`config.mk`:
```
export PLATFORM = ihp-sg13g2
export DESIGN_NAME = spi_word_controller_flat
export DESIGN_NICKNAME = d
export VERILOG_FILES = /design/src/rtl/spi_word_controller_if.sv /design/src/rtl/spi_word_controller.sv /design/src/flat_wrapper.sv
export SDC_FILE = /design/constraint.sdc
export NUM_CORES = 1
export LEC_CHECK = 0
export ABC_CLOCK_PERIOD_IN_PS = 1750
export BUFFER_PORTS_ARGS = -buffer_cell sg13g2_buf_4
export CORE_MARGIN = 20
export CORE_UTILIZATION = 35
export CTS_BUF_LIST = sg13g2_buf_2
export DETAILED_ROUTE_END_ITERATION = 6
export PLACE_DENSITY_LB_ADDON = 0.12
export REMOVE_ABC_BUFFERS = 1
export SETUP_SLACK_MARGIN = 0.3
export SYNTH_ARGS = -nofsm -noshare
export SYNTH_HDL_FRONTEND = slang
export SYNTH_SLANG_ARGS = --single-unit
```
`constraint.sdc`:
```
create_clock -name clk -period 1.75 [get_ports clk]
set_input_delay 0.35 -clock clk [delete_from_list [all_inputs] [get_ports clk]]
set_output_delay 0.35 -clock clk [all_outputs]
set_load 0.05 [all_outputs]
```
`src/rtl/spi_word_controller_if.sv`:
```
// Word-level SPI controller bus: host handshake, received word and the SPI pins.
interface spi_word_controller_if #(
    parameter int BITS = 64
);
    logic            start;
    logic [BITS-1:0] tx_word;
    logic            busy;
    logic            done;
    logic [BITS-1:0] rx_word;
    logic            SCK;
    logic            CS;
    logic            COPI;
    logic            CIPO;

    modport master (
        output start, tx_word, CIPO,
        input  busy, done, rx_word, SCK, CS, COPI
    );

    modport slave (
        input  start, tx_word, CIPO,
        output busy, done, rx_word, SCK, CS, COPI
    );
endinterface

```
`src/rtl/spi_word_controller.sv`:
```
// Mode-0 SPI controller moving one BITS-wide word per CS window, bytes
// little-endian and bits MSB first; CIPO is resynchronised before sampling.
module spi_word_controller #(
    parameter int BITS   = 64,
    parameter int CLKDIV = 4
) (
    input logic                  clk,
    input logic                  resetn,
    spi_word_controller_if.slave bus
);
    localparam int BW = $clog2(BITS);
    localparam int CW = $clog2(CLKDIV);

    typedef enum logic [2:0] {IDLE, SETUP, HIGH, LOW, HOLD, GAP} state_t;

    state_t          state_q, state_d;
    logic [CW-1:0]   cnt_q, cnt_d;
    logic [BW-1:0]   bit_q, bit_d;
    logic [BITS-1:0] tx_q, tx_d;
    logic [BITS-1:0] rx_shift_q, rx_shift_d;
    logic [BITS-1:0] rx_word_q, rx_word_d;
    logic            cs_q, cs_d;
    logic            sck_q, sck_d;
    logic            copi_q, copi_d;
    logic            busy_q, busy_d;
    logic            done_q, done_d;
    logic            cipo_meta_q, cipo_sync_q;
    logic            last_tick;

    // Serial bit b lives at word index 8*(b/8) + 7 - (b%8).
    function automatic logic [BW-1:0] wire_order(input logic [BW-1:0] b);
        return {b[BW-1:3], ~b[2:0]};
    endfunction

    assign last_tick = (cnt_q == CW'(CLKDIV - 1));

    always_ff @(posedge clk) begin
        if (!resetn) begin
            state_q     <= IDLE;
            cnt_q       <= '0;
            bit_q       <= '0;
            tx_q        <= '0;
            rx_shift_q  <= '0;
            rx_word_q   <= '0;
            cs_q        <= 1'b1;
            sck_q       <= 1'b0;
            copi_q      <= 1'b0;
            busy_q      <= 1'b0;
            done_q      <= 1'b0;
            cipo_meta_q <= 1'b0;
            cipo_sync_q <= 1'b0;
        end else begin
            state_q     <= state_d;
            cnt_q       <= cnt_d;
            bit_q       <= bit_d;
            tx_q        <= tx_d;
            rx_shift_q  <= rx_shift_d;
            rx_word_q   <= rx_word_d;
            cs_q        <= cs_d;
            sck_q       <= sck_d;
            copi_q      <= copi_d;
            busy_q      <= busy_d;
            done_q      <= done_d;
            cipo_meta_q <= bus.CIPO;
            cipo_sync_q <= cipo_meta_q;
        end
    end

    always_comb begin
        state_d    = state_q;
        cnt_d      = (state_q == IDLE || last_tick) ? '0 : cnt_q + 1'b1;
        bit_d      = bit_q;
        tx_d       = tx_q;
        rx_shift_d = rx_shift_q;
        rx_word_d  = rx_word_q;
        cs_d       = cs_q;
        sck_d      = sck_q;
        copi_d     = copi_q;
        busy_d     = busy_q;
        done_d     = 1'b0;

        case (state_q)
            IDLE: begin
                if (bus.start) begin
                    state_d = SETUP;
                    tx_d    = bus.tx_word;
                    bit_d   = '0;
                    cs_d    = 1'b0;
                    busy_d  = 1'b1;
                    copi_d  = bus.tx_word[7];
                end
            end
            SETUP, LOW: begin
                if (last_tick) begin
                    state_d = HIGH;
                    sck_d   = 1'b1;
                end
            end
            HIGH: begin
                if (last_tick) begin
                    sck_d                         = 1'b0;
                    rx_shift_d[wire_order(bit_q)] = cipo_sync_q;
                    bit_d                         = bit_q + 1'b1;
                    // The last bit keeps COPI steady through HOLD.
                    if (bit_q == BW'(BITS - 1)) begin
                        state_d = HOLD;
                    end else begin
                        state_d = LOW;
                        copi_d  = tx_q[wire_order(bit_q + 1'b1)];
                    end
                end
            end
            HOLD: begin
                if (last_tick) begin
                    state_d   = GAP;
                    cs_d      = 1'b1;
                    copi_d    = 1'b0;
                    done_d    = 1'b1;
                    rx_word_d = rx_shift_q;
                end
            end
            GAP: begin
                if (last_tick) begin
                    state_d = IDLE;
                    busy_d  = 1'b0;
                end
            end
            default: state_d = IDLE;
        endcase
    end

    assign bus.busy    = busy_q;
    assign bus.done    = done_q;
    assign bus.rx_word = rx_word_q;
    assign bus.SCK     = sck_q;
    assign bus.CS      = cs_q;
    assign bus.COPI    = copi_q;
endmodule
```
`src/flat_wrapper.sv`:
```
// flat-port wrapper written by rule: the top's interface ports become plain ports
module spi_word_controller_flat 
#(
    parameter int BITS   = 64,
    parameter int CLKDIV = 4
)
  (clk, resetn, bus_start, bus_tx_word, bus_CIPO, bus_busy, bus_done, bus_rx_word, bus_SCK, bus_CS, bus_COPI);
  spi_word_controller_if #(.BITS(BITS)) bus_i ();
  input logic clk;
  input logic resetn;
  input wire logic [$bits(bus_i.start)-1:0] bus_start;
  input wire logic [$bits(bus_i.tx_word)-1:0] bus_tx_word;
  input wire logic [$bits(bus_i.CIPO)-1:0] bus_CIPO;
  output wire logic [$bits(bus_i.busy)-1:0] bus_busy;
  output wire logic [$bits(bus_i.done)-1:0] bus_done;
  output wire logic [$bits(bus_i.rx_word)-1:0] bus_rx_word;
  output wire logic [$bits(bus_i.SCK)-1:0] bus_SCK;
  output wire logic [$bits(bus_i.CS)-1:0] bus_CS;
  output wire logic [$bits(bus_i.COPI)-1:0] bus_COPI;
  assign bus_i.start = bus_start;
  assign bus_i.tx_word = bus_tx_word;
  assign bus_i.CIPO = bus_CIPO;
  assign bus_busy = bus_i.busy;
  assign bus_done = bus_i.done;
  assign bus_rx_word = bus_i.rx_word;
  assign bus_SCK = bus_i.SCK;
  assign bus_CS = bus_i.CS;
  assign bus_COPI = bus_i.COPI;
  spi_word_controller #(.BITS(BITS), .CLKDIV(CLKDIV)) u_core (.clk(clk), .resetn(resetn), .bus(bus_i));
endmodule
```
==> results of run 1 <==
[routing by layer]
layer	GRT usage	routed length [um]	vias to the layer above
Metal1	-	-	4307
Metal2	0.155	18900	3275
Metal3	0.117	18400	97
Metal4	0.00137	896	8
Metal5	0	49	-
[final cells by class]
class | instances | area share
flip-flops and latches | 210 | 0.436
clock inverters | 18 | 0.00446
inverters | 9 | 0.00208
clock buffers | 65 | 0.0250
repair buffers | 288 | 0.141
tie cells | 210 | 0.0646
multi-input cells | 693 | 0.327
[through the flow]
step	area, um^2	cells	util	setup WS [ns]
floorplan	19600	1122	-	-1.42
global placement	22500	1383	0.419	0.261
detailed placement	22500	1383	0.419	0.238
CTS	23300	1475	0.434	0.304
global route	23600	1493	0.439	0.297
finish	23600	1493	0.439	0.406
[state kept, by name, summed over array words and instances, names as in the netlist]
signal / cells
u_core.cnt_q: 2
u_core.bus.SCK: 1
u_core.tx_q: 64
u_core.bus.rx_word: 64
u_core.bus.done: 1
u_core.rx_shift_q: 64
u_core.bus.busy: 1
u_core.cipo_meta_q: 1
u_core.cipo_sync_q: 1
u_core.state_q: 3
u_core.bus.CS: 1
u_core.bit_q: 6
u_core.bus.COPI: 1
[placed cells by master (no fill, tap or decap), drive strengths merged, types with 2 or more instances in the layout]
master    n
buf     352
tiehi   210
dfrbpq  210
nand2   143
and2    137
mux2    135
a21oi    80
nand3    68
nor2     36
inv      27
o21ai    25
nor3     13
a22oi    12
mux4      8
nand2b    8
nor2b     6
a221oi    4
xnor2     4
or2       3
a21o      3
nand4     2
or3       2
nor4      2
[Yosys cell counts (16+ instances only)]
master	count	area, um^2
buf_2	21	191
dfrbpq_1	210	10300
o21ai_1	25	227
buf_1	42	305
a21oi_2	16	232
mux2_1	135	2450
a21oi_1	64	581
nand2_1	136	987
buf_8	21	495
nand3_1	68	617
and2_1	137	1240
nor2_1	32	232
[cell families (layout without fill, tap and decap cells)]
group                     after synthesis  in the layout
AOI/OAI and AO/OA                     124            124
xor gates and xnor gates                4              4
buffers and inverters                  98            380
DFF                                   210            210
muxes                                 143            143
other                                   1            210
and+or+nand+nor                       422            422
[power groups by stage]
stage / Combinational (mW) / Sequential [mW] / Clock (mW)
final: 0.571 / 6.67 / 1.96
after global routing: 0.633 / 6.67 / 2.25
after CTS: 0.570 / 6.67 / 2.01
after detailed placement: 0.568 / 6.78 / 0
after global placement: 0.567 / 6.78 / 0
after floorplan: 0.405 / 6.76 / 0
[worst min-delay path, delay by kind of cell]
family                 cells  cell delay (ns)
multiplexers               1             0.10
AND/OR/NAND/NOR            1             0.07
buffers and inverters      1             0.06
[worst paths after layout]
path                                  from                             to  slack, ns  cells after the start
max           u_core.bit_q[1]$_SDFFE_PN0P_   u_core.bus.COPI$_SDFFE_PN0P_       0.41                      9
min                        bus_tx_word[41]   u_core.tx_q[41]$_SDFFE_PN0P_       0.15                      3
max reg2reg   u_core.bit_q[1]$_SDFFE_PN0P_   u_core.bus.COPI$_SDFFE_PN0P_       0.41                      9
min reg2reg  u_core.cipo_meta_q$_SDFF_PN0_  u_core.cipo_sync_q$_SDFF_PN0_       0.26                      1
[repair_timing]
action / in CTS / in global routing
endpoints found under the hold margin: 0 / 1
pin swaps: 5 / 6
hold buffers: 0 / 1
resized for setup: 6 / 30
setup endpoints to repair: 64 / 76
setup buffers: 9 / 17
==> impl_metrics.yaml, run 1 <==
outcome:
  status: "complete, no violations"
placement:
  finalWeightedCongestion: 0.534
  hpwl_mm: 29.7
  port_buffers: 136
finish:
  drive_above_1_share: 0.195
  n_antenna_cell: 0
  register_area_mm2: 0.0103
  nFillCells: 3319
  area_growth_pct: 23.3
  multiInputGateArea_mm2: 0.00771
  finalNetCount: 1542
global_routing:
  grt-ovfl-total: 0
  grt_usage: 0.0674
  first_global_vias: 8204
  grt_pass1_wl_mm: 59.3
  antenna_found_initial: 1
  grt_max_degree: 9
logic_synthesis:
  synth-simple-area-share: 0.189
  synth_comb_area_leader: "simple AND/OR/NAND/NOR gates"
  synth_ff_type: "dfrbpq_1"
  synth_cell_types: 34
  ys_ff_latch: 210
  synth_area_per_cell_um2: 19.1
  synth_compound_gate_area_share: 0.0661
  yosysSeqAreaShare: 0.538
  ys.warnings.count: 1
  synth_xor_area_frac: 0.00303
  synthesis.instances: 1002
  synthMuxAreaShare: 0.144
  netlist_area_mm2: 0.0191
sta:
  fin_worst_skew_ns: 0.0505
  timing.hold.ws_ns: 0.150
  rsz0062_at_grt: "false"
  drv_fanout: 0
  post-route-min-period_ns: 1.34
  maxSlewHeadroom: 0.836
  hold_viol_final: 0
  setup_viol: 0
  fmax_mhz: 744
  tns_ns: 0
  worstMarginPinSlew_ns: 0.411
  final_max_slew_viol_count: 0
  final.period_utilization: 0.768
critical_path:
  cp_max_fo: 8
  critPathRequiredTime_ns: 2.10
  cpMostUsedCell: "buf_4"
  critical-path-max-stage-delay_ns: 0.25
  endpoint_kind: "flop"
  cpMaxStageDelayCell: "dfrbpq_2"
  path_class: "flop to flop"
  path_delay_family: "simple AND/OR/NAND/NOR gates"
  critPathBufInv: 2
  critPathLaunchType: "flop"
  path_cells: "buf_4 -> buf_4 -> mux2_1 -> nand2_1 -> a22oi_1 -> o21ai_1 -> nor2b_1 -> nor4_1 -> or3_1"
  cp.arrival_ns: 1.70
clock_network:
  clk_latency_ns: 0.46
  cts-root-buf: "buf_2"
  numCtsBuffers: 62
  clk_path_buf_depth: 3
  cts.sinks: 210
  cts_tree: "done"
  clk_pin_slew_worst_paths_ns: 0.06
  h-tree-depth: 3
detailed_routing:
  ant_nets: 0
  drc_errors: 0
  routed-via-count: 7687
  wl_per_cell_um: 25.6
  routed_wl_mm: 38.2
  drt_iter0_markers: 323
  avgViaCountPerCell: 5.15
  first_pass_iters: 5
power_and_ir_drop:
  leakagePower_nw: 1990
  power_switching_share: 0.166
  power.density_mw_per_mm2: 390
  ir_drop_v: 0.00382
  combPwrFrac: 0.062
  p_switching_mw: 1.52
  p_seq_frac: 0.725
  power_mw: 9.21
  internal-power_mw: 7.68
  clkPwrFrac: 0.213
hold_path:
  hp-class: "input pin to flop"
floorplan:
  io-pin-count: 137
  tap_cells: 0
  dieHeight_um: 274
  dieArea_mm2: 0.0750
  num_rows: 61
  die_x_um: 274
  coreArea_mm2: 0.0538
  initial_core_util: 0.356
run:
  cap_violations: 0
Note: power is estimated with default switching activity, not from simulation.
==> run 2, diff against run 1 <==
--- a/config.mk
+++ b/config.mk
@@ -5,7 +5,7 @@
 export SDC_FILE = /design/constraint.sdc
 export NUM_CORES = 1
 export LEC_CHECK = 0
-export ABC_CLOCK_PERIOD_IN_PS = 1750
+export ABC_CLOCK_PERIOD_IN_PS = 1200
 export BUFFER_PORTS_ARGS = -buffer_cell sg13g2_buf_4
 export CORE_MARGIN = 20
 export CORE_UTILIZATION = 35
==> constraint.sdc (replaced) <==
create_clock -name clk -period 1.2 [get_ports clk]
set_input_delay 0.24 -clock clk [delete_from_list [all_inputs] [get_ports clk]]
set_output_delay 0.24 -clock clk [all_outputs]
set_load 0.05 [all_outputs]
==> impl_metrics.yaml, run 2 (synthesis gave the netlist of run 1 again) <==
power_and_ir_drop:
  power_mw: 14.0
  combPwrFrac: 0.092
  power_switching_share: 0.168
  power.density_mw_per_mm2: 491
  leakagePower_nw: 1820
  clkPwrFrac: 0.210
  ir_drop_v: 0.0151
  p_switching_mw: 2.34
  p_seq_frac: 0.698
  internal-power_mw: 11.6
sta:
  hold_viol_final: 0
  drv_fanout: 0
  worstMarginPinSlew_ns: 0.215
  final_max_slew_viol_count: 0
  maxSlewHeadroom: 0.914
  fin_ws_ns: -0.0665
  timing.hold.ws_ns: 0.0712
  fin_worst_skew_ns: 0.0505
  post-route-min-period_ns: 1.27
  rsz0062_at_grt: "true"
  final.period_utilization: 1.06
  fmax_mhz: 790
  setup_viol: 17
run:
  cap_violations: 0
finish:
  area_growth_pct: 48.5
  post-route-util: 0.528
  drive_above_1_share: 0.277
  final_common_cell: "tiehi"
  finalNetCount: 1748
  nFillCells: 2986
  n_antenna_cell: 0
  register_area_mm2: 0.0104
  final_cell_mix: "210 x tiehi, 182 x buf_1, 135 x mux2_1"
  finish.instance_area_mm2: 0.0284
  multiInputGateArea_mm2: 0.00784
global_routing:
  first_global_vias: 8862
  grt-ovfl-total: 0
  grt_max_degree: 9
  grt_usage: 0.0689
  grt_pass1_wl_mm: 60.9
  antenna_found_initial: 1
detailed_routing:
  drt_iter0_markers: 243
  ant_nets: 0
  drc_errors: 0
  routed_wl_mm: 39.6
  first_pass_iters: 4
  routed-via-count: 8387
  avgViaCountPerCell: 4.90
  wl_per_cell_um: 23.2
floorplan:
  die_x_um: 274
  dieHeight_um: 274
  io-pin-count: 137
  tap_cells: 0
  coreArea_mm2: 0.0538
  num_rows: 61
  dieArea_mm2: 0.0750
  initial_core_util: 0.356
critical_path:
  cpMaxStageDelayCell: "dfrbpq_1"
  reg2reg_depth: 13
  path_class: "flop to flop"
  r2r_end: "u_core.state_q[2]$_SDFFE_PN0P_"
  critPathLaunchType: "flop"
  critPathRequiredTime_ns: 1.53
  cpMostUsedCell: "buf_1"
  cp_max_fo: 3
  rrSetupSlack_ns: -0.07
  path_cells: "nand2b_2 -> nor2_2 -> buf_1 -> buf_1 -> buf_1 -> buf_1 -> buf_1 -> buf_1 -> buf_1 -> buf_1 -> buf_1 -> a22oi_1 -> nor2_1"
  timing.rr.start: "u_core.state_q[2]$_SDFFE_PN0P_"
  endpoint_kind: "flop"
  critical-path-max-stage-delay_ns: 0.19
  cp.arrival_ns: 1.60
clock_network:
  cts.sinks: 210
  numCtsBuffers: 62
  cts_tree: "done"
  cts-root-buf: "buf_2"
  h-tree-depth: 3
  clk_pin_slew_worst_paths_ns: 0.05
  clk_latency_ns: 0.48
  clk_path_buf_depth: 3
placement:
  port_buffers: 136
  place_area_mm2: 0.0234
  finalWeightedCongestion: 0.531
  hpwl_mm: 29.5
  pre_cts_ws_ns: -0.116
outcome:
  status: "finished, violations left"
  failed_checks: "negative setup slack"
hold_path:
  hp-class: "input pin to flop"
  hold_end: "u_core.tx_q[17]$_SDFFE_PN0P_"
  holdPathStages: 3
  hold_start: "bus_tx_word[17]"
run 2: cell types whose count changed in the layout (fill, tap and decap cells not counted), sizes merged:
cell | previous run | this run
buf | 352 | 500
dlygate4sd3 | 1 | 59
inv | 27 | 38
run 2: worst max-delay path by stage:
| stage | start | to | slack (ns) | depth (start not counted) |
|---|---|---|---|---|
| 2_1_floorplan | u_core.state_q[1]$_SDFFE_PN0P_ | u_core.bit_q[1]$_SDFFE_PN0P_ | -1.97 | 6 |
| 3_3_place_gp | u_core.bit_q[1]$_SDFFE_PN0P_ | u_core.bus.COPI$_SDFFE_PN0P_ | -0.08 | 9 |
| 3_5_place_dp | u_core.bit_q[0]$_SDFFE_PN0P_ | u_core.bus.COPI$_SDFFE_PN0P_ | -0.12 | 7 |
| 4_1_cts | u_core.bit_q[1]$_SDFFE_PN0P_ | u_core.bus.COPI$_SDFFE_PN0P_ | -0.05 | 8 |
| 5_1_grt | u_core.bit_q[0]$_SDFFE_PN0P_ | u_core.bus.COPI$_SDFFE_PN0P_ | -0.15 | 8 |
| 6_report | u_core.state_q[2]$_SDFFE_PN0P_ | u_core.state_q[2]$_SDFFE_PN0P_ | -0.07 | 13 |
run 2: per-stage QoR:
step,TNS [ns],cells
2_1_floorplan,-264.78,1122
3_3_place_gp,-0.338,1434
3_5_place_dp,-1.66,1434
4_1_cts,-0.140,1633
5_1_grt,-6.02,1710
6_report,-0.552,1710
run 2: repair_timing:
action,4_1_cts,5_1_grt
cloned,0,0
hold endpoints to repair,1,58
setup buffers,104,19
hold buffers,1,58
setup endpoints to repair,274,275
pin swaps,42,28
resized for setup,271,53
run 2: final cells by class:
cell class	count	area share
Clock buffer	65	0.0207
Clock inverter	29	0.00594
Inverter	9	0.00185
Multi-Input combinational cell	693	0.276
Sequential cell	210	0.367
Tie cell	210	0.0536
Timing Repair Buffer	494	0.275
run 2: power by group through the flow:
stage	clock (mW)	sequential (mW)	combinational, mW
2_1_floorplan	0	9.86	0.591
3_3_place_gp	0	9.87	0.922
3_5_place_dp	0	9.87	0.922
4_1_cts	3.01	9.73	1.11
5_1_grt	3.33	9.73	1.38
6_report	2.94	9.73	1.28
run 2: worst max-delay path: cells and delay by family (launching register included):
| family | cells | cell delay (ns) |
|---|---|---|
| and+or+nand+nor | 3 | 0.28 |
| buffers and inverters | 9 | 0.60 |
| DFF | 1 | 0.19 |
| AOI/OAI and AO/OA | 1 | 0.07 |
run 2: routing by layer:
layer,vias to the layer above,wire (um),share of wire,GRT usage
Metal1,4739,-,-,-
Metal4,2,677,0.017,0
Metal2,3548,20800,0.52,0.162
Metal3,98,18100,0.46,0.118
Metal5,-,18,0.00045,0
==> run 3, diff against run 2 <==
--- a/config.mk
+++ b/config.mk
@@ -13,7 +13,7 @@
 export DETAILED_ROUTE_END_ITERATION = 6
 export PLACE_DENSITY_LB_ADDON = 0.12
 export REMOVE_ABC_BUFFERS = 1
-export SETUP_SLACK_MARGIN = 0.3
+export SETUP_SLACK_MARGIN = 0.4
 export SYNTH_ARGS = -nofsm -noshare
 export SYNTH_HDL_FRONTEND = slang
 export SYNTH_SLANG_ARGS = --single-unit
==> impl_metrics.yaml, run 3 (synthesis gave the netlist of run 1 again) <==
outcome:
  status: "finished, violations left"
  failed_checks: "negative setup slack"
placement:
  finalWeightedCongestion: 0.531
  port_buffers: 136
  pre_cts_ws_ns: -0.116
  dpl.cell_count: 1434
  place_area_mm2: 0.0234
  hpwl_mm: 29.5
global_routing:
  grt_use_metal2: 0.162
  grt_pass1_wl_mm: 61.0
  grt-ovfl-total: 0
  busiest_layer: "Metal2"
  metal3_usage: 0.118
  first_global_vias: 8879
  use_metal4: 0
  grt_usage: 0.0691
  antenna_found_initial: 1
  grt_max_degree: 9
hold_path:
  hold_start: "bus_tx_word[17]"
  hp-class: "input pin to flop"
sta:
  fmax_mhz: 786
  drv_fanout: 0
  hold_viol_final: 0
  fin_ws_ns: -0.0730
  final_max_slew_viol_count: 0
  worstMarginPinSlew_ns: 0.211
  final.period_utilization: 1.06
  post-route-min-period_ns: 1.27
  rsz0062_at_grt: "true"
  tns_ns: -1.09
  setup_viol: 41
  fin_worst_skew_ns: 0.0405
  maxSlewHeadroom: 0.916
clock_network:
  clk_pin_slew_worst_paths_ns: 0.06
  h-tree-depth: 3
  cts_tree: "done"
  clk_latency_ns: 0.46
  numCtsBuffers: 62
  cts.sinks: 210
  cts-root-buf: "buf_2"
  clk_path_buf_depth: 3
detailed_routing:
  wl_per_cell_um: 23.2
  avgViaCountPerCell: 4.90
  routed_wl_mm: 39.8
  drt_iter0_markers: 267
  ant_nets: 0
  routed-via-count: 8402
  drc_errors: 0
  first_pass_iters: 4
run:
  cap_violations: 0
critical_path:
  worstSetupStartpoint: "u_core.state_q[2]$_SDFFE_PN0P_"
  timing.rr.start: "u_core.state_q[2]$_SDFFE_PN0P_"
  critPathRequiredTime_ns: 1.50
  cpMaxStageDelayCell: "dfrbpq_2"
  critPathBufInv: 2
  path_cells: "nand2b_2 -> nor3_2 -> nand2_2 -> buf_1 -> nor2_2 -> buf_2 -> nand3_1 -> a21oi_2"
  path_delay_family: "simple AND/OR/NAND/NOR gates"
  cp.arrival_ns: 1.58
  critPathLaunchType: "flop"
  path_class: "flop to flop"
  critical-path-max-stage-delay_ns: 0.20
  endpoint_kind: "flop"
  cp_max_fo: 4
power_and_ir_drop:
  power.density_mw_per_mm2: 490
  leakagePower_nw: 1810
  ir_drop_v: 0.0164
floorplan:
  num_rows: 61
  initial_core_util: 0.356
  dieArea_mm2: 0.0750
  io-pin-count: 137
  tap_cells: 0
  dieHeight_um: 274
  coreArea_mm2: 0.0538
  die_x_um: 274
finish:
  finish.instance_area_mm2: 0.0285
  area_growth_pct: 48.8
  final_cell_mix: "210 x tiehi, 184 x buf_1, 135 x mux2_1"
  final_common_cell: "tiehi"
  drive_above_1_share: 0.280
  finalNonFillerCells: 1715
  n_antenna_cell: 0
  finalNetCount: 1753
-- run 3: cell type report --
type	instances	area [um^2]
fillers	2990	25300
flip-flops and latches	210	10400
repair buffers	499	7870
multi-input cells	693	7850
tie cells	210	1520
clock buffers	65	590
clock inverters	29	169
inverters	9	52.6
-- run 3: routing by layer --
metal   wire, um  vias up
Metal5        17        -
Metal4       759        2
Metal3     18300       82
Metal2     20700     3568
Metal1         -     4750
-- run 3: worst register-to-register path, stage delays in order, from the launching register on --
cell	delay (ns)
dfrbpq_2	0.20
nand2b_2	0.13
nor3_2	0.15
nand2_2	0.09
buf_1	0.09
nor2_2	0.15
buf_2	0.14
nand3_1	0.10
a21oi_2	0.08
-- run 3: power breakdown --
group	internal, mW	switching, mW
registers	9.65	0.0804
clock network	1.14	1.79
logic	0.820	0.460
total	11.6	2.33
-- run 3: stage by stage --
step | util | hold WS (ns) | power [mW]
4_1_cts | 0.501 | 0.00595 | 13.9
6_report | 0.530 | 0.0697 | 13.9
5_1_grt | 0.530 | 0.00193 | 14.4
2_1_floorplan | - | 0.249 | 10.5
3_5_place_dp | 0.435 | 0.261 | 10.8
3_3_place_gp | 0.435 | 0.262 | 10.8
-- run 3: what timing repair did --
item | CTS | global route
resized for setup | 272 | 60
hold endpoints to repair | 1 | 58
setup buffers | 105 | 23
hold buffers | 1 | 58
endpoints found under the setup margin | 277 | 277
pin swaps | 43 | 36
-- run 3: final timing paths --
check | to | slack, ns | cells after the start
worst max-delay path | u_core.rx_shift_q[53]$_SDFFE_PN0P_ | -0.07 | 8
worst min-delay path | u_core.tx_q[17]$_SDFFE_PN0P_ | 0.07 | 3
worst max register to register | u_core.rx_shift_q[53]$_SDFFE_PN0P_ | -0.07 | 8
worst min register to register | u_core.cipo_sync_q$_SDFF_PN0_ | 0.28 | 1
